<file path="src/rtl/gen_step_ctrl_if.sv">
// gen_step_ctrl_if: trigger inputs, update-engine handshake and status outputs of gen_step_ctrl
interface gen_step_ctrl_if #(
    parameter int GEN_W = 16,
    parameter int OVR_W = 8
);
    logic             tick_in;
    logic             run;
    logic             step_btn;
    logic             clear;
    logic             step_ack;
    logic             step_req;
    logic [GEN_W-1:0] gen_count;
    logic             overrun;
    logic [OVR_W-1:0] ovr_count;

    modport master (
        output tick_in, run, step_btn, clear, step_ack,
        input  step_req, gen_count, overrun, ovr_count
    );

    modport slave (
        input  tick_in, run, step_btn, clear, step_ack,
        output step_req, gen_count, overrun, ovr_count
    );
endinterface

</file>
<file path="src/rtl/gen_step_ctrl.sv">
// gen_step_ctrl: syncs the generation tick, turns ticks or manual steps into a req/ack handshake, counts generations and drops
// Define OVERRUN_CNT_EN to add a saturating dropped-trigger counter on ovr_count (tied to 0 otherwise).
module gen_step_ctrl #(
    parameter int SYNC_STAGES = 2,
    parameter int GEN_W       = 16,
    parameter int OVR_W       = 8
) (
    input  logic           clk,
    input  logic           rst,
    gen_step_ctrl_if.slave bus
);
    typedef enum logic {IDLE, REQ} state_t;

    state_t                 r_state, w_state_nxt;
    logic [SYNC_STAGES-1:0] r_sync;
    logic                   r_t_prev, r_b_prev, r_overrun;
    logic [GEN_W-1:0]       r_gen;
    logic                   w_tick_pulse, w_step_edge, w_trigger, w_done, w_drop;

    assign w_tick_pulse = r_sync[SYNC_STAGES-1] & ~r_t_prev;
    assign w_step_edge  = bus.step_btn & ~r_b_prev;
    assign w_trigger    = bus.run ? w_tick_pulse : w_step_edge;
    assign w_done       = (r_state == REQ) & bus.step_ack;
    // A trigger arriving while a request is in flight is dropped, even on the acking cycle
    assign w_drop       = (r_state == REQ) & w_trigger;

    always_ff @(posedge clk or negedge rst) begin
        if (!rst) begin
            r_sync   <= '0;
            r_t_prev <= 1'b0;
            r_b_prev <= 1'b0;
        end else begin
            r_sync   <= {r_sync[SYNC_STAGES-2:0], bus.tick_in};
            r_t_prev <= r_sync[SYNC_STAGES-1];
            r_b_prev <= bus.step_btn;
        end
    end

    always_ff @(posedge clk or negedge rst) begin
        if (!rst) r_state <= IDLE;
        else r_state <= w_state_nxt;
    end

    always_comb begin
        w_state_nxt = (r_state == IDLE) ? (w_trigger ? REQ : IDLE) : (bus.step_ack ? IDLE : REQ);
    end

    always_ff @(posedge clk or negedge rst) begin
        if (!rst) begin
            r_gen     <= '0;
            r_overrun <= 1'b0;
        end else begin
            r_gen     <= bus.clear ? '0 : (w_done ? r_gen + 1'b1 : r_gen);
            r_overrun <= bus.clear ? 1'b0 : (r_overrun | w_drop);
        end
    end

`ifdef OVERRUN_CNT_EN
    logic [OVR_W-1:0] r_ovr;

    always_ff @(posedge clk or negedge rst) begin
        if (!rst) r_ovr <= '0;
        else if (bus.clear) r_ovr <= '0;
        else if (w_drop && r_ovr != '1) r_ovr <= r_ovr + 1'b1;
    end

    assign bus.ovr_count = r_ovr;
`else
    assign bus.ovr_count = OVR_W'(0);
`endif

    assign bus.step_req  = (r_state == REQ);
    assign bus.gen_count = r_gen;
    assign bus.overrun   = r_overrun;
endmodule
</file>
<file path="src/flat_wrapper.sv">
// flat-port wrapper written by rule: the top's interface ports become plain ports
module gen_step_ctrl_flat 
#(
    parameter int SYNC_STAGES = 2,
    parameter int GEN_W       = 16,
    parameter int OVR_W       = 8
)
  (clk, rst, bus_tick_in, bus_run, bus_step_btn, bus_clear, bus_step_ack, bus_step_req, bus_gen_count, bus_overrun, bus_ovr_count);
  gen_step_ctrl_if #(.GEN_W(GEN_W), .OVR_W(OVR_W)) bus_i ();
  input  logic clk;
  input  logic rst;
  input wire logic [$bits(bus_i.tick_in)-1:0] bus_tick_in;
  input wire logic [$bits(bus_i.run)-1:0] bus_run;
  input wire logic [$bits(bus_i.step_btn)-1:0] bus_step_btn;
  input wire logic [$bits(bus_i.clear)-1:0] bus_clear;
  input wire logic [$bits(bus_i.step_ack)-1:0] bus_step_ack;
  output wire logic [$bits(bus_i.step_req)-1:0] bus_step_req;
  output wire logic [$bits(bus_i.gen_count)-1:0] bus_gen_count;
  output wire logic [$bits(bus_i.overrun)-1:0] bus_overrun;
  output wire logic [$bits(bus_i.ovr_count)-1:0] bus_ovr_count;
  assign bus_i.tick_in = bus_tick_in;
  assign bus_i.run = bus_run;
  assign bus_i.step_btn = bus_step_btn;
  assign bus_i.clear = bus_clear;
  assign bus_i.step_ack = bus_step_ack;
  assign bus_step_req = bus_i.step_req;
  assign bus_gen_count = bus_i.gen_count;
  assign bus_overrun = bus_i.overrun;
  assign bus_ovr_count = bus_i.ovr_count;
  gen_step_ctrl #(.SYNC_STAGES(SYNC_STAGES), .GEN_W(GEN_W), .OVR_W(OVR_W)) u_core (.clk(clk), .rst(rst), .bus(bus_i));
endmodule
</file>
<file path="config.mk">
export PLATFORM = ihp-sg13g2
export DESIGN_NAME = gen_step_ctrl_flat
export DESIGN_NICKNAME = d
export VERILOG_FILES = /design/src/rtl/gen_step_ctrl_if.sv /design/src/rtl/gen_step_ctrl.sv /design/src/flat_wrapper.sv
export SDC_FILE = /design/constraint.sdc
export NUM_CORES = 1
export LEC_CHECK = 0
export BUFFER_PORTS_ARGS = -buffer_cell sg13g2_buf_2
export CORE_MARGIN = 30
export CORE_UTILIZATION = 40
export DETAILED_ROUTE_END_ITERATION = 8
export GPL_ROUTABILITY_DRIVEN = 0
export SYNTH_ARGS = -nofsm -noshare
export SYNTH_HDL_FRONTEND = slang
export SYNTH_SLANG_ARGS = --single-unit
</file>
<file path="constraint.sdc">
create_clock -name clk -period 3.9 [get_ports clk]
set_input_delay 1.17 -clock clk [delete_from_list [all_inputs] [get_ports clk]]
set_output_delay 1.17 -clock clk [all_outputs]
set_load 0.02 [all_outputs]
</file>
Word-level counts from Yosys, hierarchy flattened

Index checks and enable logic that the tools add are counted.

Flip-flop bits (word level): 22
Input bits: 7
Output and inout port bits: 26
Word-level logic and storage cells: 22

Add/sub/neg operators: 1
Mux-type cells: 7
Bitwise logic cells: 7
Reductions and logical operators: 1

Operators with widths:

| kind                                                             | count |
|---|---|
| 16-bit 2-to-1 mux                                                | 2 |
| 16-bit by 1-bit adder with 16-bit output (second input constant) | 1 |
| 1-bit 2-to-1 mux                                                 | 5 |
| 1-bit AND                                                        | 4 |
| 1-bit inverter                                                   | 2 |
| 2-bit nonzero test                                               | 1 |
| 1-bit OR                                                         | 1 |

Longest topological paths before layout

Gate-level depths: netlist of run 1.

Word-level depth: 6
Depth in mapped cells: 5
Gate-level depth less buffers: 4

Worst setup path after synthesis of run 1

No wires, ideal clock.

Path type: input to register
Start point: input bus_step_ack
End point: register u_core.r_gen[12], in the netlist u_core.bus.gen_count[12]
Setup time: 122 ps
Arrival: 1,911 ps
Required time: 3,778 ps
Path slack: 1,867 ps
Cell stages on the path: 5
Buffers on the path: 1
Cell sequence: and4_1 > buf_8 > nand4_1 > nor2b_1 > mux2_1

Word-level cells in the longest chain between the ends: 2

RTL lines:

| item                         | line                | source |
|---|---|---|
| start: declaration           | flat_wrapper.sv:16  | `input wire logic [$bits(bus_i.step_ack)-1:0] bus_step_ack;` |
| 1-bit AND                    | gen_step_ctrl.sv:23 | `assign w_done = (r_state == REQ) & bus.step_ack;` |
| 2-bit nonzero test (no line) | --                  |  |
| end signal: assignment       | gen_step_ctrl.sv:53 | `r_gen <= bus.clear ? '0 : (w_done ? r_gen + 1'b1 : r_gen);` |
| end: declaration             | gen_step_ctrl.sv:17 | `logic [GEN_W-1:0] r_gen;` |

No other way between the ends.
A chain may end at the register's enable or synchronous reset.

Worst setup path after layout of run 1

Start point: input bus_step_ack
End point: register u_core.r_gen[11], in the netlist u_core.bus.gen_count[11]

The elaborated chain is that of the path after synthesis.

==> reports/metrics.csv, run 1 <==
stage,metric,value,unit
status,outcome,completed,
clocking,TritonCTS clock tree,built,
finish,Area Growth Syn to Fin,13.56,%
sta,worst slew pin tran,0.3056,ns
floorplanning,initial core utilization,0.4069,
floorplanning,Die Ht,128.7,um
clocking,Clock Tree Root,buf_2,
route,Vias per Instance,5.271,
route,routed wl Metal4,20,um
power,Final Power,421.5,uW
critical_path,Max stage delay on crit path,0.28,ns
floorplanning,Die ar.,16560,sq um
finish,"most common cell after layout, fill and taps aside",buf_2,
critical_path,crit path max-delay cell type,nand4_1,
finish,area of the multi-input gates,691.3,sq um
hold_path,Min-Delay Path Class,reg2reg,
grt,grt ovf,0,
clocking,Sink Count,22,
placement,Final HPWL DP,2742,um
sta,Slew HR,0.8781,
critical_path,WP buf/inv,1,
floorplanning,tap cells,0,
sta,min cycle time layout,1.928,ns
power,LEAKAGE,164.7,nW
critical_path,crit path cell chain,buf_2 -> and4_1 -> nand4_1 -> or3_1 -> a21oi_1,
critical_path,CP arrival,2.00,ns
route,ANT nets after route,0,
sta,max-fanout violation count,0,
flow_run,maxcap violations,0,
power,maximum VDD drop,0.0006322,V
grt,Total Routing Usage GR,0.02887,
floorplanning,Core Footprint,4638,sq um
clocking,# hold bufs at CTS,0,
finish,fraction of layout cells with a size suffix above 1,0.2180,
critical_path,CP max FO,6,
sta,RSZ-0062 raised after global routing,false,
logic_synthesis,synth warn,1,
power,pwr dens,196.7,nW/um^2
critical_path,Crit path max-delay family,simple AND/OR/NAND/NOR gates,
critical_path,CP Capture Type,flop,
route,DRT iter0 DRCs,24,
sta,"Period Utilization, post-route",0.4942,
sta,final slew viol count,0,
critical_path,Worst Path Required,3.97,ns
sta,sum of negative setup slack,0,ns
logic_synthesis,Syn Area/Cell,18.50,sq um
sta,final hold viol count,0,
route,drt drc,0,
placement,placed cells,126,
sta,Clock Skew,0.003533,ns
sta,final hold slack,0.2027,ns
finish,post-route insts no fill,133,
finish,Final nets,140,
logic_synthesis,"Distinct cells, synth",22,
route,WL final,3364,um
route,WL Metal2,1875,um
clocking,clock buffer depth,2,
clocking,H-tree depth,2,
route,detailed-route via count,701,
finish,FF/Latch Area,1078,sq um
critical_path,crit start category,input pin,
sta,setup violators final,0,
sta,PnR worst setup slack,1.972,ns
critical_path,crit path kind,in2reg,
logic_synthesis,Synth Instances,102,
grt,vias in the first global route,723,
clocking,Worst-path clk slew,0.06,ns
logic_synthesis,post-synthesis cell area,1887,sq um
clocking,Post-CTS Setup Inserts,0,
placement,IO buf count,24,
placement,pre-CTS WS,1.767,ns
finish,"commonest non-fill, non-tap cells in the layout","buf_2 (29), dfrbpq_1 (22), nor2_1 (16)",
logic_synthesis,Seq cells post-synth,22,
grt,initial antenna violation count,0,
logic_synthesis,register area share after synthesis,0.5712,
floorplanning,I/O pin cnt,33,
floorplanning,site row count,18,
finish,n_diodes,0,
grt,largest net degree at the start of global routing,9,
route,routed len/inst,25.29,um
grt,global-route wire length before repair,4932,um
floorplanning,Die Span X,128.7,um
sta,top achievable clock speed,0.5188,GHz
clocking,CTS buffer count,5,
clocking,post-cts sizing count,0,
route,DR WL Metal3,1468,um
critical_path,r2r setup slk,2.74,ns
route,drt pass-1 iters,4,
clocking,later-pin clock latency in the skew report,0.20,ns
finish,Fillers,275,
==> synth_stat cells, drive strengths merged <==
master / n / area share
and4: 2 / 0.015
nor2: 16 / 0.062
o21ai: 3 / 0.014
tielo: 1 / 0.0038
inv: 1 / 0.0029
nand4: 4 / 0.023
nand2: 5 / 0.019
a21oi: 4 / 0.019
xor2: 8 / 0.062
nand3: 4 / 0.019
mux2: 4 / 0.038
or3: 2 / 0.013
and3: 3 / 0.020
xnor2: 2 / 0.015
nand3b: 1 / 0.0067
nor2b: 5 / 0.024
buf: 12 / 0.056
dfrbpq: 22 / 0.57
and2: 2 / 0.0096
nand2b: 1 / 0.0048
==> through the flow <==
step	utilization	instance area (sq um)
final	0.4621	2143
after detailed placement	0.4499	2087
after floorplan	-	1938
after global routing	0.4621	2143
after global placement	0.4499	2087
after CTS	0.4621	2143
==> cell type report <==
| cell class | instances | share of cell area |
|---|---|---|
| multi-input cells | 66 | 0.3226 |
| repair buffers | 29 | 0.1185 |
| clock inverters | 2 | 0.005080 |
| inverters | 1 | 0.002540 |
| tie cells | 8 | 0.02710 |
| flip-flops and latches | 22 | 0.5030 |
| clock buffers | 5 | 0.02117 |
==> worst paths after layout <==
check,from,end,cells after the start
max,bus_step_ack,u_core.bus.gen_count[11]$_DFFE_PN0P_,5
min,u_core.r_sync[0]$_DFF_PN0_,u_core.r_sync[1]$_DFF_PN0_,0
max reg2reg,u_core.bus.step_req$_DFF_PN0_,u_core.bus.gen_count[11]$_DFFE_PN0P_,4
min reg2reg,u_core.r_sync[0]$_DFF_PN0_,u_core.r_sync[1]$_DFF_PN0_,0
max in group asynchronous,rst,u_core.bus.gen_count[11]$_DFFE_PN0P_,2
min in group asynchronous,rst,u_core.r_t_prev$_DFF_PN0_,1
==> layer usage <==
| layer | global-route usage | part of all wire |
|---|---|---|
| Metal4 | 0 | 0.0059 |
| Metal5 | 0 | 0 |
| Metal2 | 0.07202 | 0.56 |
| Metal3 | 0.04636 | 0.44 |
==> power by group <==
group / switching, mW / internal (mW) / total [mW]
logic: 0.0185 / 0.0102 / 0.0287
registers: 0.00585 / 0.313 / 0.319
clock network: 0.0465 / 0.0271 / 0.0738
==> registers in the layout, indices dropped and copies added (netlist names) <==
| signal | cells |
|---|---|
| u_core.r_b_prev | 1 |
| u_core.r_t_prev | 1 |
| u_core.r_sync | 2 |
| u_core.bus.step_req | 1 |
| u_core.bus.gen_count | 16 |
| u_core.bus.overrun | 1 |
==> kinds of logic after synthesis <==
logic type             after synthesis  synth area share
other                                1          0.003846
flip-flops                          22            0.5712
buffers and inverters               13           0.05865
XOR/XNOR                            10           0.07692
AO/OA/AOI/OAI                        7           0.03365
multiplexers                         4           0.03846
AND/OR/NAND/NOR                     45            0.2173
Power figures use the tool's default switching activity.
==> run 2, diff against run 1 <==
ABC_AREA = 1   (was default)
PLACE_DENSITY = 0.68   (was default)
clock period = 1.7 ns   (was 3.9 ns; I/O delays follow)
==> reports/metrics.csv, run 2 <==
stage,metric,value,unit
status,outcome,completed,
grt,gr busiest metal,Metal2,
logic_synthesis,post-synth top area share,0.5988,
floorplanning,site row count,17,
finish,post-route insts no fill,147,
grt,Total Routing Usage GR,0.02960,
grt,Metal4 GRT Util,0,
floorplanning,I/O pin cnt,33,
finish,final instance area,2117,sq um
placement,post-place instance area,2061,sq um
floorplanning,Die Span X,127.1,um
grt,initial antenna violation count,0,
logic_synthesis,post-synth top area cell,dfrbpq_1,
route,routed len/inst,22.52,um
grt,vias in the first global route,764,
critical_path,crit path cell chain,buf_2 -> nand2_2 -> inv_2 -> nand4_1 -> nor3_2 -> nand3_1 -> nor4_2 -> inv_2 -> nor2b_2 -> nor2_1 -> nor2_2,
logic_synthesis,Synth Flop Type,dfrbpq_1,
critical_path,WP buf/inv,3,
sta,top achievable clock speed,0.6884,GHz
critical_path,CP Capture Type,flop,
logic_synthesis,synth warn,1,
logic_synthesis,Synth Instances,110,
route,drt pass-1 iters,4,
critical_path,r2r setup slk,0.37,ns
floorplanning,Die Ht,127.1,um
flow_run,maxcap violations,0,
sta,Clock Skew,0.004356,ns
sta,final hold viol count,0,
grt,largest net degree at the start of global routing,9,
floorplanning,Core Footprint,4287,sq um
route,detailed-route via count,756,
logic_synthesis,"Distinct cells, synth",20,
critical_path,Max stage delay on crit path,0.22,ns
critical_path,crit path max-delay cell type,nor4_2,
clocking,H-tree depth,2,
clocking,CTS buffer count,5,
power,pwr dens,453.9,nW/um^2
critical_path,CP arrival,1.54,ns
finish,number of flip-flops under the largest register name,16,
clocking,Sink Count,22,
sta,max-fanout violation count,0,
route,Vias per Instance,5.143,
finish,"commonest non-fill, non-tap cells in the layout","buf_2 (29), nor2_1 (22), dfrbpq_1 (22)",
floorplanning,Die ar.,16150,sq um
route,ANT nets after route,0,
finish,utilization after layout,0.4939,
finish,FF/Latch Area,1078,sq um
finish,fraction of layout cells with a size suffix above 1,0.2789,
critical_path,CP dominant cell by count,inv_2,
hold_path,Min-Delay Path Class,reg2reg,
sta,min cycle time layout,1.453,ns
route,WL final,3311,um
power,LEAKAGE,139.5,nW
grt,grt ovf,0,
sta,setup violators final,0,
floorplanning,initial core utilization,0.4198,
finish,Fillers,276,
sta,Slew HR,0.9073,
sta,worst slew pin tran,0.2323,ns
clocking,# hold bufs at CTS,0,
sta,"Period Utilization, post-route",0.8545,
clocking,TritonCTS clock tree,built,
critical_path,crit start category,input pin,
clocking,post-cts sizing count,0,
logic_synthesis,Syn Area/Cell,16.36,sq um
critical_path,Crit path max-delay family,simple AND/OR/NAND/NOR gates,
finish,"most common cell after layout, fill and taps aside",buf_2,
sta,RSZ-0062 raised after global routing,false,
grt,routing usage on Metal2,0.06500,
finish,Final nets,154,
clocking,later-pin clock latency in the skew report,0.20,ns
clocking,Post-CTS Setup Inserts,0,
clocking,clock buffer depth,2,
grt,GR Metal3 Demand/Resource,0.05434,
power,maximum VDD drop,0.001301,V
clocking,Worst-path clk slew,0.06,ns
logic_synthesis,register area share after synthesis,0.5988,
placement,IO buf count,24,
finish,n_diodes,0,
critical_path,Worst Path Required,1.79,ns
route,DRT iter0 DRCs,38,
grt,global-route wire length before repair,4917,um
clocking,Clock Tree Root,buf_2,
finish,Area Growth Syn to Fin,17.64,%
logic_synthesis,Synth top cells by count,"dfrbpq_1 (22), nor2_1 (22), nor3_1 (14)",
logic_synthesis,Seq cells post-synth,22,
logic_synthesis,post-synthesis cell area,1800,sq um
logic_synthesis,"top cells by area, synth","dfrbpq_1 (60%), nor2_1 (8.9%), nor3_1 (7.1%)",
critical_path,CP max FO,4,
floorplanning,tap cells,0,
route,drt drc,0,
placement,placed cells,140,
sta,final slew viol count,0,
critical_path,crit path kind,in2reg,
placement,Final HPWL DP,2749,um
sta,sum of negative setup slack,0,ns
finish,area of the multi-input gates,549.8,sq um
[run 2: where the power goes]
part / internal [mW] / total, mW / switching, mW
sequential: 0.716 / 0.726 / 0.00959
combinational: 0.0219 / 0.0652 / 0.0433
clock: 0.0623 / 0.170 / 0.108
total: 0.800 / 0.961 / 0.161
[run 2: final timing paths]
check,startpoint,to,cells past startpoint
hold / removal,u_core.r_sync[0]$_DFF_PN0_,u_core.r_sync[1]$_DFF_PN0_,0
setup / recovery,bus_step_ack,u_core.bus.gen_count[14]$_DFFE_PN0P_,11
max in group asynchronous,rst,u_core.bus.gen_count[5]$_DFFE_PN0P_,2
min in group asynchronous,rst,u_core.bus.gen_count[7]$_DFFE_PN0P_,1
hold reg to reg,u_core.r_sync[0]$_DFF_PN0_,u_core.r_sync[1]$_DFF_PN0_,0
setup reg to reg,u_core.bus.gen_count[0]$_DFFE_PN0P_,u_core.bus.gen_count[14]$_DFFE_PN0P_,10
[run 2: cell type report]
cell class	count	share of cell area
clock inverters	2	0.005141
multi-input cells	61	0.2596
tie cells	8	0.02742
repair buffers	32	0.1302
inverters	17	0.04713
clock buffers	5	0.02142
flip-flops and latches	22	0.5090
[run 2: cells by family after synthesis]
kind of cell    share of synthesized area
other cells                      0.004032
compound gates                    0.01008
simple gates                       0.2954
buf+inv                           0.09173
flops                              0.5988
[run 2: per-stage QoR]
stage,setup WS [ns],hold WS [ns],power [mW]
after floorplan,0.1142,0.1836,0.7758
after global placement,0.07680,0.1850,0.8029
after detailed placement,0.01922,0.1855,0.8037
after CTS,0.2364,0.2047,0.9708
after global routing,0.1134,0.2057,0.9958
final,0.2473,0.2019,0.9612
[run 2: routing by layer]
| layer | up-vias | wire [um] |
|---|---|---|
| Metal1 | 420 | - |
| Metal3 | 6 | 1656 |
| Metal2 | 330 | 1623 |
| Metal4 | 0 | 31 |
| Metal5 | - | 0 |
==> run 3, diff against run 2 <==
==> constraint.sdc (replaced) <==
create_clock -name clk -period 1.7 [get_ports clk]
set_input_delay 0.255 -clock clk [delete_from_list [all_inputs] [get_ports clk]]
set_output_delay 0.255 -clock clk [all_outputs]
set_load 0.02 [all_outputs]
==> reports/metrics.csv, run 3 (synthesis results as in run 2) <==
stage,metric,value,unit
status,outcome,completed,
finish,"commonest non-fill, non-tap cells in the layout","buf_2 (29), nor2_1 (22), dfrbpq_1 (22)",
clocking,TritonCTS clock tree,built,
power,switching share of power,0.1676,
clocking,Sink Count,22,
critical_path,crit path kind,reg2reg,
sta,Slew HR,0.9078,
sta,final hold viol count,0,
finish,post-route insts no fill,144,
grt,largest net degree at the start of global routing,9,
grt,global-route wire length before repair,4860,um
floorplanning,Die ar.,16150,sq um
hold_path,Min-Delay Path Class,in2reg,
sta,final hold slack,0.1387,ns
finish,number of flip-flops under the largest register name,16,
finish,"most common cell after layout, fill and taps aside",buf_2,
sta,min cycle time layout,1.468,ns
clocking,post-cts sizing count,0,
critical_path,CP arrival,1.55,ns
floorplanning,site row count,17,
clocking,later-pin clock latency in the skew report,0.20,ns
clocking,Worst-path clk slew,0.07,ns
critical_path,crit path max-delay cell type,dfrbpq_1,
power,clock power share,0.177,
finish,Area Growth Syn to Fin,16.43,%
grt,Total Routing Usage GR,0.02954,
clocking,clock buffer depth,2,
power,pwr dens,459.0,nW/um^2
placement,Final HPWL DP,2705,um
clocking,CTS buffer count,5,
route,WL final,3254,um
finish,FF/Latch Area,1078,sq um
sta,sum of negative setup slack,0,ns
critical_path,CP dominant cell by count,nor3_2,
critical_path,Worst Path Required,1.79,ns
grt,vias in the first global route,734,
sta,"Period Utilization, post-route",0.8637,
critical_path,Crit path max-delay family,simple AND/OR/NAND/NOR gates,
finish,Final nets,151,
placement,IO buf count,24,
critical_path,Max stage delay on crit path,0.23,ns
clocking,H-tree depth,2,
floorplanning,Core Footprint,4287,sq um
finish,n_diodes,0,
placement,placed cells,137,
route,drt pass-1 iters,4,
finish,Fillers,260,
power,Comb power frac,0.069,
floorplanning,initial core utilization,0.4198,
floorplanning,tap cells,0,
route,ANT nets after route,0,
route,drt drc,0,
power,maximum VDD drop,0.002657,V
sta,Clock Skew,0.006381,ns
sta,setup violators final,0,
sta,RSZ-0062 raised after global routing,false,
floorplanning,Die Span X,127.1,um
finish,utilization after layout,0.4888,
route,routed len/inst,22.60,um
sta,PnR worst setup slack,0.2317,ns
route,DR WL Metal3,1574,um
power,Pint,800.4,uW
critical_path,CP max FO,4,
power,LEAKAGE,144.3,nW
sta,final slew viol count,0,
clocking,# hold bufs at CTS,0,
route,detailed-route via count,715,
placement,pre-CTS WS,0.1496,ns
finish,fraction of layout cells with a size suffix above 1,0.2847,
route,WL Metal2,1662,um
finish,area of the multi-input gates,549.8,sq um
critical_path,WP buf/inv,1,
route,routed wl Metal4,17,um
clocking,Clock Tree Root,buf_2,
floorplanning,Die Ht,127.1,um
critical_path,crit path cell chain,nand2_2 -> nor3_2 -> nand4_1 -> nor3_2 -> nand3_1 -> nor4_2 -> inv_2 -> nor2b_2 -> nor2_1 -> nor2_2,
sta,worst slew pin tran,0.2312,ns
clocking,Post-CTS Setup Inserts,0,
sta,max-fanout violation count,0,
power,sequential share of power,0.755,
grt,initial antenna violation count,0,
route,Vias per Instance,4.965,
floorplanning,I/O pin cnt,33,
route,DRT iter0 DRCs,30,
power,Switch Pwr,161.2,uW
critical_path,crit start category,flop,
sta,top achievable clock speed,0.6810,GHz
flow_run,maxcap violations,0,
grt,grt ovf,0,
critical_path,CP Capture Type,flop,
run 3: cell count changes in the layout (fill, tap and decap cells not counted):
cell	delta
buf_1	-3
run 3: cell type report:
cell class                 instances  share of cell area
clock buffer                       5             0.02165
clock inverter                     2            0.005195
inverter                          17             0.04762
multi-input combinational         61              0.2623
sequential                        22              0.5143
tie                                8             0.02771
timing repair buffer              29              0.1212
run 3: per-layer routing:
metal   global-route usage  vias to the layer above  share of wire
Metal3             0.05033                        3           0.48
Metal1                   -                      411              -
Metal4                   0                        0         0.0052
Metal2             0.06989                      301           0.51
Metal5                   0                        -              0
run 3: stage by stage:
| stage | power [mW] | cell area (sq um) |
|---|---|---|
| 3_3_place_gp | 0.8033 | 2039 |
| 2_1_floorplan | 0.7758 | 1851 |
| 5_1_grt | 0.9931 | 2096 |
| 3_5_place_dp | 0.8047 | 2039 |
| 6_report | 0.9618 | 2096 |
| 4_1_cts | 0.9677 | 2096 |
run 3: power groups by stage:
stage	logic [mW]	clock network, mW	registers, mW
after global routing	0.0736	0.194	0.726
after CTS	0.0661	0.176	0.725
final	0.0661	0.170	0.726
after floorplan	0.0292	0	0.747
after global placement	0.0652	0	0.738
after detailed placement	0.0659	0	0.739
run 3: worst paths after layout:
path | start | end | slack [ns] | cells after the start
setup / recovery | u_core.bus.gen_count[0]$_DFFE_PN0P_ | u_core.bus.gen_count[14]$_DFFE_PN0P_ | 0.23 | 10
hold / removal | bus_tick_in | u_core.r_sync[0]$_DFF_PN0_ | 0.14 | 1
setup reg to reg | u_core.bus.gen_count[0]$_DFFE_PN0P_ | u_core.bus.gen_count[14]$_DFFE_PN0P_ | 0.23 | 10
hold reg to reg | u_core.r_sync[0]$_DFF_PN0_ | u_core.r_sync[1]$_DFF_PN0_ | 0.21 | 0
max in group asynchronous | rst | u_core.bus.gen_count[5]$_DFFE_PN0P_ | 1.17 | 2
min in group asynchronous | rst | u_core.bus.gen_count[6]$_DFFE_PN0P_ | 0.29 | 1
